<file path="config.mk">
export PLATFORM = ihp-sg13g2
export DESIGN_NAME = tdc_result_packer
export DESIGN_NICKNAME = d
export VERILOG_FILES = /design/src/rtl/tdc_result_packer.sv
export SDC_FILE = /design/constraint.sdc
export NUM_CORES = 1
export LEC_CHECK = 0
export ABC_AREA = 0
export BUFFER_PORTS_ARGS = -buffer_cell sg13g2_buf_2
export CAP_MARGIN = 20
export CORE_MARGIN = 20
export CORE_UTILIZATION = 60
export DETAILED_ROUTE_END_ITERATION = 8
export GPL_TIMING_DRIVEN = 1
export PLACE_DENSITY = 0.83
export SYNTH_ARGS = -nofsm -noshare
export SYNTH_HDL_FRONTEND = slang
export SYNTH_SLANG_ARGS = --single-unit
</file>
<file path="constraint.sdc">
create_clock -name clk -period 2.3 [get_ports clk]
set_input_delay 0.23 -clock clk [delete_from_list [all_inputs] [get_ports clk]]
set_output_delay 0.23 -clock clk [all_outputs]
set_load 0.05 [all_outputs]
</file>
<file path="src/rtl/tdc_result_packer.sv">
// tdc_result_packer: captures 40-bit TDC results into a small FIFO and
// serializes each one as an 8-byte framed packet on a valid/ready byte
// stream. Also generates the free-running arm pulse and counts overflow drops.
module tdc_result_packer #(
    parameter int unsigned DEPTH     = 4,
    parameter logic [7:0]  SYNC_BYTE = 8'hA5
) (
    input  logic                     clk,
    input  logic                     rst_n,
    input  logic [39:0]              meas_in,
    input  logic                     meas_valid,
    input  logic [1:0]               tdc_state,
    input  logic                     auto_arm,
    output logic                     arm,
    output logic [7:0]               tx_data,
    output logic                     tx_valid,
    input  logic                     tx_ready,
    output logic [$clog2(DEPTH):0]   fifo_level,
    output logic [7:0]               drop_count
);

    localparam int unsigned AW = $clog2(DEPTH);
    localparam int unsigned LW = AW + 1;

    typedef enum logic {S_IDLE, S_SEND} state_e;

    // FIFO storage and bookkeeping
    logic [39:0]   mem_q [DEPTH];
    logic [AW-1:0] wr_ptr_q, rd_ptr_q;
    logic [LW-1:0] count_q, count_d;
    logic          full, pop, push, drop;

    // Packet engine
    state_e        state_q, state_d;
    logic [2:0]    idx_q, idx_d;
    logic [7:0]    seq_q, seq_d;
    logic [39:0]   pkt_q, pkt_d;
    logic [7:0]    csum;

    // Misc registers
    logic          arm_q, arm_d;
    logic [7:0]    drop_q;

    // The FSM pops whenever it is idle and data is waiting; a pop frees a
    // slot in the same cycle, so a write into a full FIFO is still accepted.
    assign full = (count_q == LW'(DEPTH));
    assign pop  = (state_q == S_IDLE) && (count_q != '0);
    assign push = meas_valid && (!full || pop);
    assign drop = meas_valid && full && !pop;

    // Occupancy next-state
    always_comb begin
        count_d = count_q;
        case ({push, pop})
            2'b10:   count_d = count_q + LW'(1);
            2'b01:   count_d = count_q - LW'(1);
            default: count_d = count_q;
        endcase
    end

    // FIFO storage; contents need no reset since the pointers define validity
    always_ff @(posedge clk) begin
        if (push) mem_q[wr_ptr_q] <= meas_in;
    end

    // FIFO pointers, occupancy and saturating drop counter
    always_ff @(posedge clk or negedge rst_n) begin
        if (!rst_n) begin
            wr_ptr_q <= '0;
            rd_ptr_q <= '0;
            count_q  <= '0;
            drop_q   <= 8'h00;
        end else begin
            if (push) wr_ptr_q <= wr_ptr_q + AW'(1);
            if (pop)  rd_ptr_q <= rd_ptr_q + AW'(1);
            count_q <= count_d;
            if (drop && drop_q != 8'hFF) drop_q <= drop_q + 8'h01;
        end
    end

    // Packet FSM next-state: load on pop, step the byte index on handshake
    always_comb begin
        state_d = state_q;
        idx_d   = idx_q;
        seq_d   = seq_q;
        pkt_d   = pkt_q;
        case (state_q)
            S_IDLE: begin
                if (pop) begin
                    pkt_d   = mem_q[rd_ptr_q];
                    idx_d   = 3'd0;
                    state_d = S_SEND;
                end
            end
            S_SEND: begin
                if (tx_ready) begin
                    idx_d = idx_q + 3'd1;
                    if (idx_q == 3'd7) begin
                        seq_d   = seq_q + 8'h01;
                        state_d = S_IDLE;
                    end
                end
            end
            default: state_d = S_IDLE;
        endcase
    end

    // Packet FSM state register
    always_ff @(posedge clk or negedge rst_n) begin
        if (!rst_n) begin
            state_q <= S_IDLE;
            idx_q   <= 3'd0;
            seq_q   <= 8'h00;
            pkt_q   <= '0;
        end else begin
            state_q <= state_d;
            idx_q   <= idx_d;
            seq_q   <= seq_d;
            pkt_q   <= pkt_d;
        end
    end

    // Checksum covers seq and the five measurement bytes, not the sync byte
    assign csum = seq_q ^ pkt_q[39:32] ^ pkt_q[31:24] ^ pkt_q[23:16]
                        ^ pkt_q[15:8]  ^ pkt_q[7:0];

    // Byte mux; driven only from registers so it cannot depend on tx_ready
    always_comb begin
        tx_data = 8'h00;
        if (state_q == S_SEND) begin
            case (idx_q)
                3'd0: tx_data = SYNC_BYTE;
                3'd1: tx_data = seq_q;
                3'd2: tx_data = pkt_q[39:32];
                3'd3: tx_data = pkt_q[31:24];
                3'd4: tx_data = pkt_q[23:16];
                3'd5: tx_data = pkt_q[15:8];
                3'd6: tx_data = pkt_q[7:0];
                3'd7: tx_data = csum;
                default: tx_data = 8'h00;
            endcase
        end
    end

    // Arm when idle with headroom; one slot stays free for the in-flight
    // result, and the previous-cycle term stops a back-to-back double pulse
    assign arm_d = auto_arm && (tdc_state == 2'd0)
                && (count_q < LW'(DEPTH - 1)) && !arm_q;

    // Arm pulse register
    always_ff @(posedge clk or negedge rst_n) begin
        if (!rst_n) arm_q <= 1'b0;
        else        arm_q <= arm_d;
    end

    assign arm        = arm_q;
    assign tx_valid   = (state_q == S_SEND);
    assign fifo_level = count_q;
    assign drop_count = drop_q;

endmodule

</file>
==> impl_metrics.toml, run 1 <==
[global_routing]
grt_overflow = 0
grt_max_degree = 9
grt_pass1_vias = 7052
grt_use_total_pct = 8.79
grt_pass1_wl_um = 49400
antenna_found_initial = 0

[timing]
min_period_ns = 1.89
layout_worst_path_cycle_share_pct = 82.3
setup-tns-final_ns = 0
rsz0062_at_grt = "no"
fin_skew_ns = 0.00514
report.final.setup_viol = 0
hold_viol = 0
clock.fmax_ghz = 0.528
worst_slew_pin_slew_ns = 0.512
fin_hold_ws_ns = 0.0651
relSlewSlack_pct = 79.6
final_max_slew_viol_count = 0
drv_fanout = 0

[clocking]
cts_tree = "built"
htree_levels = 3
numCtsBuffers = 38
clock-root-buffer = "buf_8"
clkLatencyLatePin_ns = 0.29
cts.sinks = 228
cts.reportedPaths.clkPinSlew_ns = 0.03
cts_setup_buffers = 0
postCtsResizedCells = 0
clockBufferDepth = 3
ctsHoldBuffers = 0

[critical_path]
end_kind = "output port"
r2r_start = "fifo_level[1]"
critPathMaxFanout = 8
crit_type = "register to output port"
cp-start-kind = "register"
reg2reg_depth = 6
arrival_ns = 1.66
cp_data_required_time_ns = 2.07
reg2reg_to = "mem_q[1][20]"
rrSetupSlack_ns = 0.71

[worst_hold_path]
min_to = "arm"
holdCritPathClass = "input pin to register"
worstHoldPathCells = 2
min_from = "tdc_state[1]"

[floorplan]
die_area_sq_um = 48800
placementRows = 47
dieWidth_um = 221
core_sq_um = 32100
chipHeight_um = 221
start_util_pct = 61.3
io_pins = 68
tap_cells = 0

[run_status]
outcome = "completed"

[routing]
firstDrtPassIters = 4
drt_iter0_drc = 229
routed_wl_um = 31800
vias = 6410
drc = 0
drtAntennaViolNets = 0
viasPerCell = 6.18
avgRoutedWirePerCell_um = 30.6

[yosys]
syn_inst = 748
syn_avg_cell_area_sq_um = 26.3
synthFlopType = "dfrbpq_1"
synth.top_cell.area_share_pct = 56.9
yosys_warnings = 1
ys_ff_latch = 228
synth.top_cells.by_area = "dfrbpq_1 57%, mux2_1 20%, mux4_1 8.0%"
ys_seq_area_share_pct = 56.9
synth_top_area_cell = "dfrbpq_1"
syn_area_sq_um = 19600
yosysUniqueCellTypes = 36

[placement]
dpl.cell_count = 996
place.gp.congestion = 0.503
io_buffers = 67
dpl.hpwl_um = 23600

[cells_and_area]
final_common_cell = "dfrbpq_1"
fillers = 1263
area_growth_pct = 17.1
final_nets = 1083
drive_above_1_share_pct = 12.8
insertedDiodeCount = 0
mostFrequentLayoutCells = "228 x dfrbpq_1, 218 x mux2_1, 160 x tiehi, 79 x buf_2, 62 x buf_1"
final-instance-count-excl-fill = 1038

[pwr]
p_leak_nw = 752
vdd_drop_max_mv = 10.4
power_density_nw_per_um2 = 738

[run]
cap_violations = 0
==> power by group <==
group          total (W)  internal (W)  switching, W
logic            0.00473       0.00276       0.00197
registers        0.00878       0.00793      0.000853
clock network    0.00347       0.00231       0.00116
total             0.0170        0.0130       0.00399
==> per-layer routing <==
layer / track usage [%] / vias up / wire length, um
Metal2: 21.3 / 2923 / 16400
Metal1: - / 3366 / -
Metal5: 0 / - / 0
Metal3: 14.5 / 121 / 14700
Metal4: 0.155 / 0 / 735
==> stage by stage <==
stage          total power, W  utilization [%]  worst slack (ns)  instance area (sq um)
5_1_grt                0.0177             71.8             0.254                  23000
4_1_cts                0.0170             71.8             0.393                  23000
2_1_floorplan          0.0125                -             0.769                  20800
6_report               0.0170             71.8             0.407                  23000
3_5_place_dp           0.0135             66.5             0.650                  21300
3_3_place_gp           0.0134             66.5             0.705                  21300
==> sequential cells by signal, summed over array words and instances, names as in the netlist <==
| name | count |
|---|---|
| arm | 1 |
| drop_count | 8 |
| fifo_level | 3 |
| idx_q | 3 |
| mem_q | 160 |
| pkt_q | 40 |
| rd_ptr_q | 2 |
| seq_q | 8 |
| tx_valid | 1 |
| wr_ptr_q | 2 |
==> worst max-delay path, stage by stage (launching register included) <==
cell      delay (ns)
dfrbpq_1        0.27
buf_1           0.19
and3_1          0.25
nand2_1         0.24
o21ai_1         0.22
buf_2           0.20
==> layout make-up <==
cell class / count / area, sq um / share of cell area (%)
Clock buffer: 41 / 1660 / 7.23
Clock inverter: 1 / 10.9 / 0.0473
Inverter: 11 / 61.7 / 0.268
Multi-Input combinational cell: 451 / 7680 / 33.4
Sequential cell: 228 / 11200 / 48.5
Tie cell: 160 / 1160 / 5.05
Timing Repair Buffer: 146 / 1260 / 5.47
==> worst max-delay path by stage <==
stage / startpoint / end / slack, ns / cells after the start
final: idx_q[2] / tx_data[7] / 0.41 / 5
after global routing: idx_q[2] / tx_data[1] / 0.25 / 5
after CTS: idx_q[2] / tx_data[4] / 0.39 / 5
after detailed placement: meas_valid / mem_q[0][14] / 0.65 / 7
after global placement: meas_valid / mem_q[0][14] / 0.71 / 7
after floorplan: tx_valid / tx_data[1] / 0.77 / 5
==> Yosys cell counts (4+ instances only) <==
cell type and n:
buf_8 9, a221oi_1 12, mux4_1 41, xor2_1 15
nor2b_1 9, nor2_1 7, dfrbpq_1 228, nand4_1 6
nand3b_1 8, a21oi_1 8, buf_4 13, or3_1 5
buf_2 15, nand3_1 12, nand2b_1 8, o21ai_1 20
and2_1 4, xnor2_1 37, nor3_1 9, mux2_1 218
buf_1 19, inv_1 10, nand2_1 16
==> cell families after synthesis <==
kind of cell    count (synthesis)  synth area share (%)
other cells                     1                0.0370
buf+inv                        68                  3.98
flops                         228                  56.9
simple gates                   97                  4.78
compound gates                 42                  2.30
xor+xnor                       52                  3.84
mux                           260                  28.2
(Power assumes the default switching activity.)
==> run 2, diff against run 1 <==
Clock period 2.3 ns to 1.8 ns, I/O delays scaled along.
==> run 2 against run 1 <==
Largest power group unchanged; final cell count up 0.19%; count of clock-buffer cells in the layout unchanged; total power increased by 28%; combinational power is 28% higher; sequential share of layout area down 0.11 points; critical path depth up 2.
==> impl_metrics.toml, run 2 (synthesis results as in run 1) <==
[run_status]
outcome = "completed"

[floorplan]
io_pins = 68
core_sq_um = 32100
chipHeight_um = 221
die_area_sq_um = 48800
tap_cells = 0
start_util_pct = 61.3
dieWidth_um = 221
placementRows = 47

[critical_path]
end_kind = "output port"
arrival_ns = 1.48
slowest_delay_ns = 0.20
reg2reg_to = "mem_q[2][10]"
reg2reg_depth = 6
critPathMaxFanout = 7
r2r_start = "fifo_level[1]"
crit_type = "register to output port"
cp_slowest_cell = "dfrbpq_1"
cp-start-kind = "register"
rrSetupSlack_ns = 0.33
crit_chain = "buf_1 > buf_1 > nor2b_1 > o21ai_1 > a221oi_1 > o21ai_1 > buf_2"
cp_data_required_time_ns = 1.62

[global_routing]
grt_pass1_vias = 6896
grt_use_total_pct = 8.70
grt_max_degree = 9
grt_pass1_wl_um = 49200
antenna_found_initial = 0
grt_overflow = 0

[timing]
layout_worst_path_cycle_share_pct = 92.2
clock.fmax_ghz = 0.603
worst_slew_pin_slew_ns = 0.381
final_max_slew_viol_count = 0
fin_hold_ws_ns = 0.0500
drv_fanout = 0
relSlewSlack_pct = 84.8
fin_skew_ns = 0.00804
setup-tns-final_ns = 0
min_period_ns = 1.66
rsz0062_at_grt = "no"
report.final.setup_viol = 0
hold_viol = 0

[worst_hold_path]
holdCritPathClass = "input pin to register"
worstHoldPathCells = 3
min_to = "arm"
min_from = "auto_arm"

[placement]
place_area_sq_um = 21400
dpl.cell_count = 997
io_buffers = 67
dpl.hpwl_um = 23700
place.gp.congestion = 0.507

[cells_and_area]
fin_util_pct = 71.9
largest_reg_flops = 160
top_regs = "mem_q (160), pkt_q (40)"
final_nets = 1085
regMostFlops = "mem_q"
mostFrequentLayoutCells = "228 x dfrbpq_1, 218 x mux2_1, 160 x tiehi, 83 x buf_2, 58 x buf_1"
final-instance-count-excl-fill = 1040
fillers = 1282
fin_area_sq_um = 23100
final_common_cell = "dfrbpq_1"
area_growth_pct = 17.4
drive_above_1_share_pct = 13.5
insertedDiodeCount = 0

[clocking]
clockBufferDepth = 3
htree_levels = 3
cts.reportedPaths.clkPinSlew_ns = 0.03
cts.sinks = 228
cts_tree = "built"
clock-root-buffer = "buf_8"
clkLatencyLatePin_ns = 0.29
numCtsBuffers = 38

[pwr]
p_leak_nw = 743
power_density_nw_per_um2 = 941
power.switching_w = 0.00507
clockPowerShare_pct = 20.4
p_seq_share_pct = 51.6
vdd_drop_max_mv = 11.8
intPower_w = 0.0166
combPwrFrac_pct = 28.0
switching_share_pct = 23.3

[routing]
drt_iter0_drc = 242
drc = 0
drtAntennaViolNets = 0
vias = 6324
routed_wl_um = 31600
viasPerCell = 6.08
firstDrtPassIters = 4
wl_metal3_um = 14600
avgRoutedWirePerCell_um = 30.4
wl_metal4_um = 551
metal2_length_um = 16400

[run]
cap_violations = 0
## run 2: cell count changes in the layout (fill, tap and decap cells not counted), sizes merged
cell         change
dlygate4sd3      +1
buf              +1
## run 2: stage by stage
stage	worst slack [ns]	total power [W]
final	0.141	0.0217
after detailed placement	0.364	0.0173
after floorplan	0.319	0.0159
after CTS	0.0938	0.0218
after global routing	0.0103	0.0226
after global placement	0.422	0.0172
## run 2: what timing repair did
action                                  in CTS  in global routing
hold buffers                                 1                  0
endpoints found under the setup margin       0                  3
resized for setup                            0                  4
endpoints found under the hold margin        1                  0
setup buffers                                0                  0
## run 2: power groups by stage
stage,combinational (W),sequential [W],clock [W]
CTS,0.00610,0.0112,0.00446
floorplan,0.00503,0.0109,0
global placement,0.00595,0.0112,0
finish,0.00607,0.0112,0.00443
global route,0.00652,0.0114,0.00465
detailed placement,0.00605,0.0113,0
## run 2: final cells by class
cell class | count | area (sq um) | share of cell area, %
clock buffers | 41 | 1660 | 7.21
clock inverters | 1 | 10.9 | 0.0472
inverters | 11 | 61.7 | 0.268
multi-input cells | 451 | 7690 | 33.3
flip-flops and latches | 228 | 11200 | 48.4
tie cells | 160 | 1160 | 5.04
repair buffers | 148 | 1300 | 5.66
## run 2: worst max-delay path by stage
stage / startpoint / to / slack [ns] / cells after the start
2_1_floorplan: tx_valid / tx_data[1] / 0.32 / 5
3_3_place_gp: fifo_level[1] / mem_q[2][10] / 0.42 / 6
3_5_place_dp: idx_q[2] / seq_q[2] / 0.36 / 6
4_1_cts: idx_q[2] / tx_data[7] / 0.09 / 7
5_1_grt: idx_q[2] / tx_data[2] / 0.01 / 7
6_report: idx_q[2] / tx_data[2] / 0.14 / 7
## run 2: routing by layer
metal	up-vias	part of all wire (%)	GRT usage [%]
Metal1	3364	-	-
Metal2	2864	52	21.2
Metal3	96	46	14.3
Metal4	0	1.7	0.0273
Metal5	-	0	0
## run 2: critical path, delay by kind of cell (launching register included)
family / cells / cell delay, ns
DFF: 1 / 0.20
and+or+nand+nor: 1 / 0.13
buffers and inverters: 3 / 0.50
AOI/OAI and AO/OA: 3 / 0.36
==> run 3, diff against run 2 <==
Settings changed: CTS_BUF_LIST set to sg13g2_buf_16.
==> run 3 against run 2 <==
Non-clock buffer count is 1 lower; clock skew is 0.0013 ns lower; largest cell class unchanged; count of clock-buffer cells in the layout did not move; sequential share of layout area fell by 0.36 points; routed wire length grew 1.9%; hold slack better by 0.0047 ns; die area did not move; final cell count about the same; global-route usage rose by 0.17 points; sequential cell count unchanged.
==> impl_metrics.toml, run 3 (synthesis results as in run 1) <==
[run_status]
outcome = "completed"

[clocking]
clockBufferDepth = 3
cts.sinks = 228
htree_levels = 3
ctsHoldBuffers = 0
cts.reportedPaths.clkPinSlew_ns = 0.03
clock-root-buffer = "buf_16"
clkLatencyLatePin_ns = 0.25
numCtsBuffers = 38
cts_tree = "built"

[cells_and_area]
area_growth_pct = 18.3
largest_reg_flops = 160
final_nets = 1084
top_regs = "mem_q (160), pkt_q (40)"
insertedDiodeCount = 0
fillers = 1257
regMostFlops = "mem_q"
final_common_cell = "dfrbpq_1"
mostFrequentLayoutCells = "228 x dfrbpq_1, 218 x mux2_1, 160 x tiehi, 82 x buf_2, 59 x buf_1"
drive_above_1_share_pct = 13.2

[timing]
final_max_slew_viol_count = 0
min_period_ns = 1.67
clock.fmax_ghz = 0.598
layout_worst_path_cycle_share_pct = 92.9
relSlewSlack_pct = 85.0
hold_viol = 0
fin_skew_ns = 0.00675
report.final.setup_viol = 0
drv_fanout = 0
rsz0062_at_grt = "no"
setup-tns-final_ns = 0
worst_slew_pin_slew_ns = 0.375

[pwr]
p_leak_nw = 740
vdd_drop_max_mv = 11.8
p_seq_share_pct = 50.6
intPower_w = 0.0170
switching_share_pct = 23.3
combPwrFrac_pct = 27.5
clockPowerShare_pct = 21.9
power.switching_w = 0.00516
power_density_nw_per_um2 = 954
power_w = 0.0222

[placement]
place.gp.congestion = 0.507
io_buffers = 67
dpl.hpwl_um = 23700

[global_routing]
grt_use_total_pct = 8.87
antenna_found_initial = 0
grt_pass1_vias = 6929
grt_pass1_wl_um = 50000
grt_max_degree = 9
grt_overflow = 0

[floorplan]
start_util_pct = 61.3
core_sq_um = 32100
die_area_sq_um = 48800
tap_cells = 0
io_pins = 68
dieWidth_um = 221
chipHeight_um = 221
placementRows = 47

[critical_path]
cp_data_required_time_ns = 1.62
crit_type = "register to output port"
crit_top_cell = "buf_1"
slowest_delay_ns = 0.22
crit_chain = "buf_1 > buf_1 > mux2_1 > a221oi_1 > o21ai_1 > buf_2"
cp-start-kind = "register"
arrival_ns = 1.49
end_kind = "output port"
cp_slowest_cell = "buf_1"
critPathMaxFanout = 8

[routing]
drc = 0
vias = 6346
viasPerCell = 6.11
firstDrtPassIters = 4
drt_iter0_drc = 234
drtAntennaViolNets = 0
avgRoutedWirePerCell_um = 31.0
routed_wl_um = 32200

[run]
cap_violations = 0

[worst_hold_path]
holdCritPathClass = "input pin to register"
==> run 3: cell count changes in the layout (fill, tap and decap cells not counted), sizes merged <==
cell / previous run / this run
dlygate4sd3: 1 / 0
==> run 3: per-layer routing <==
layer	global-route usage (%)	part of all wire, %	vias up	wire length (um)
Metal1	-	-	3361	-
Metal2	21.9	52	2895	16900
Metal3	14.4	46	90	14700
Metal4	0	1.8	0	594
Metal5	0	0	-	0
==> run 3: final timing paths <==
path                                  to  slack [ns]     startpoint  cells after the start
min                                  arm        0.05   tdc_state[1]                      2
max                           tx_data[2]        0.13       idx_q[2]                      6
min in group asynchronous       seq_q[0]        0.17          rst_n                      1
max reg2reg                     seq_q[2]        0.32       idx_q[2]                      6
min reg2reg                drop_count[2]        0.31  drop_count[2]                      1
max in group asynchronous      pkt_q[16]        1.18          rst_n                      3
==> run 3: power groups by stage <==
stage               combinational [W]  sequential [W]  clock, W
global route                  0.00653          0.0114   0.00508
finish                        0.00610          0.0112   0.00484
floorplan                     0.00503          0.0109         0
CTS                           0.00613          0.0112   0.00488
global placement              0.00595          0.0112         0
detailed placement            0.00605          0.0113         0
==> run 3: area by class of cell <==
type | instances | area, sq um | share of cell area (%)
clock buffer | 41 | 1860 | 8.01
clock inverter | 1 | 10.9 | 0.0469
inverter | 11 | 61.7 | 0.266
multi-input combinational | 451 | 7680 | 33.1
timing repair buffer | 147 | 1290 | 5.54
tie | 160 | 1160 | 5.00
sequential | 228 | 11200 | 48.1
==> run 3: critical path: cells and delay by family, from the launching register on <==
kind / cells / cell delay, ns
buffers and inverters: 3 / 0.54
AO/OA/AOI/OAI: 2 / 0.30
multiplexers: 1 / 0.21
flip-flops: 1 / 0.20
==> run 3: through the flow <==
stage | hold slack, ns | utilization (%) | setup WS, ns | cells | cell area, sq um
4_1_cts | 0.0281 | 72.4 | 0.123 | 1039 | 23200
3_5_place_dp | 0.299 | 66.6 | 0.364 | 997 | 21400
2_1_floorplan | 0.241 | - | 0.319 | 907 | 20800
5_1_grt | 0.0304 | 72.5 | 0.0237 | 1039 | 23200
3_3_place_gp | 0.293 | 66.6 | 0.422 | 997 | 21400
6_report | 0.0546 | 72.5 | 0.127 | 1039 | 23200
==> run 3: what timing repair did <==
action | CTS | global route
gates resized for setup | 0 | 1
setup buffers | 0 | 0
setup endpoints to repair | 0 | 1
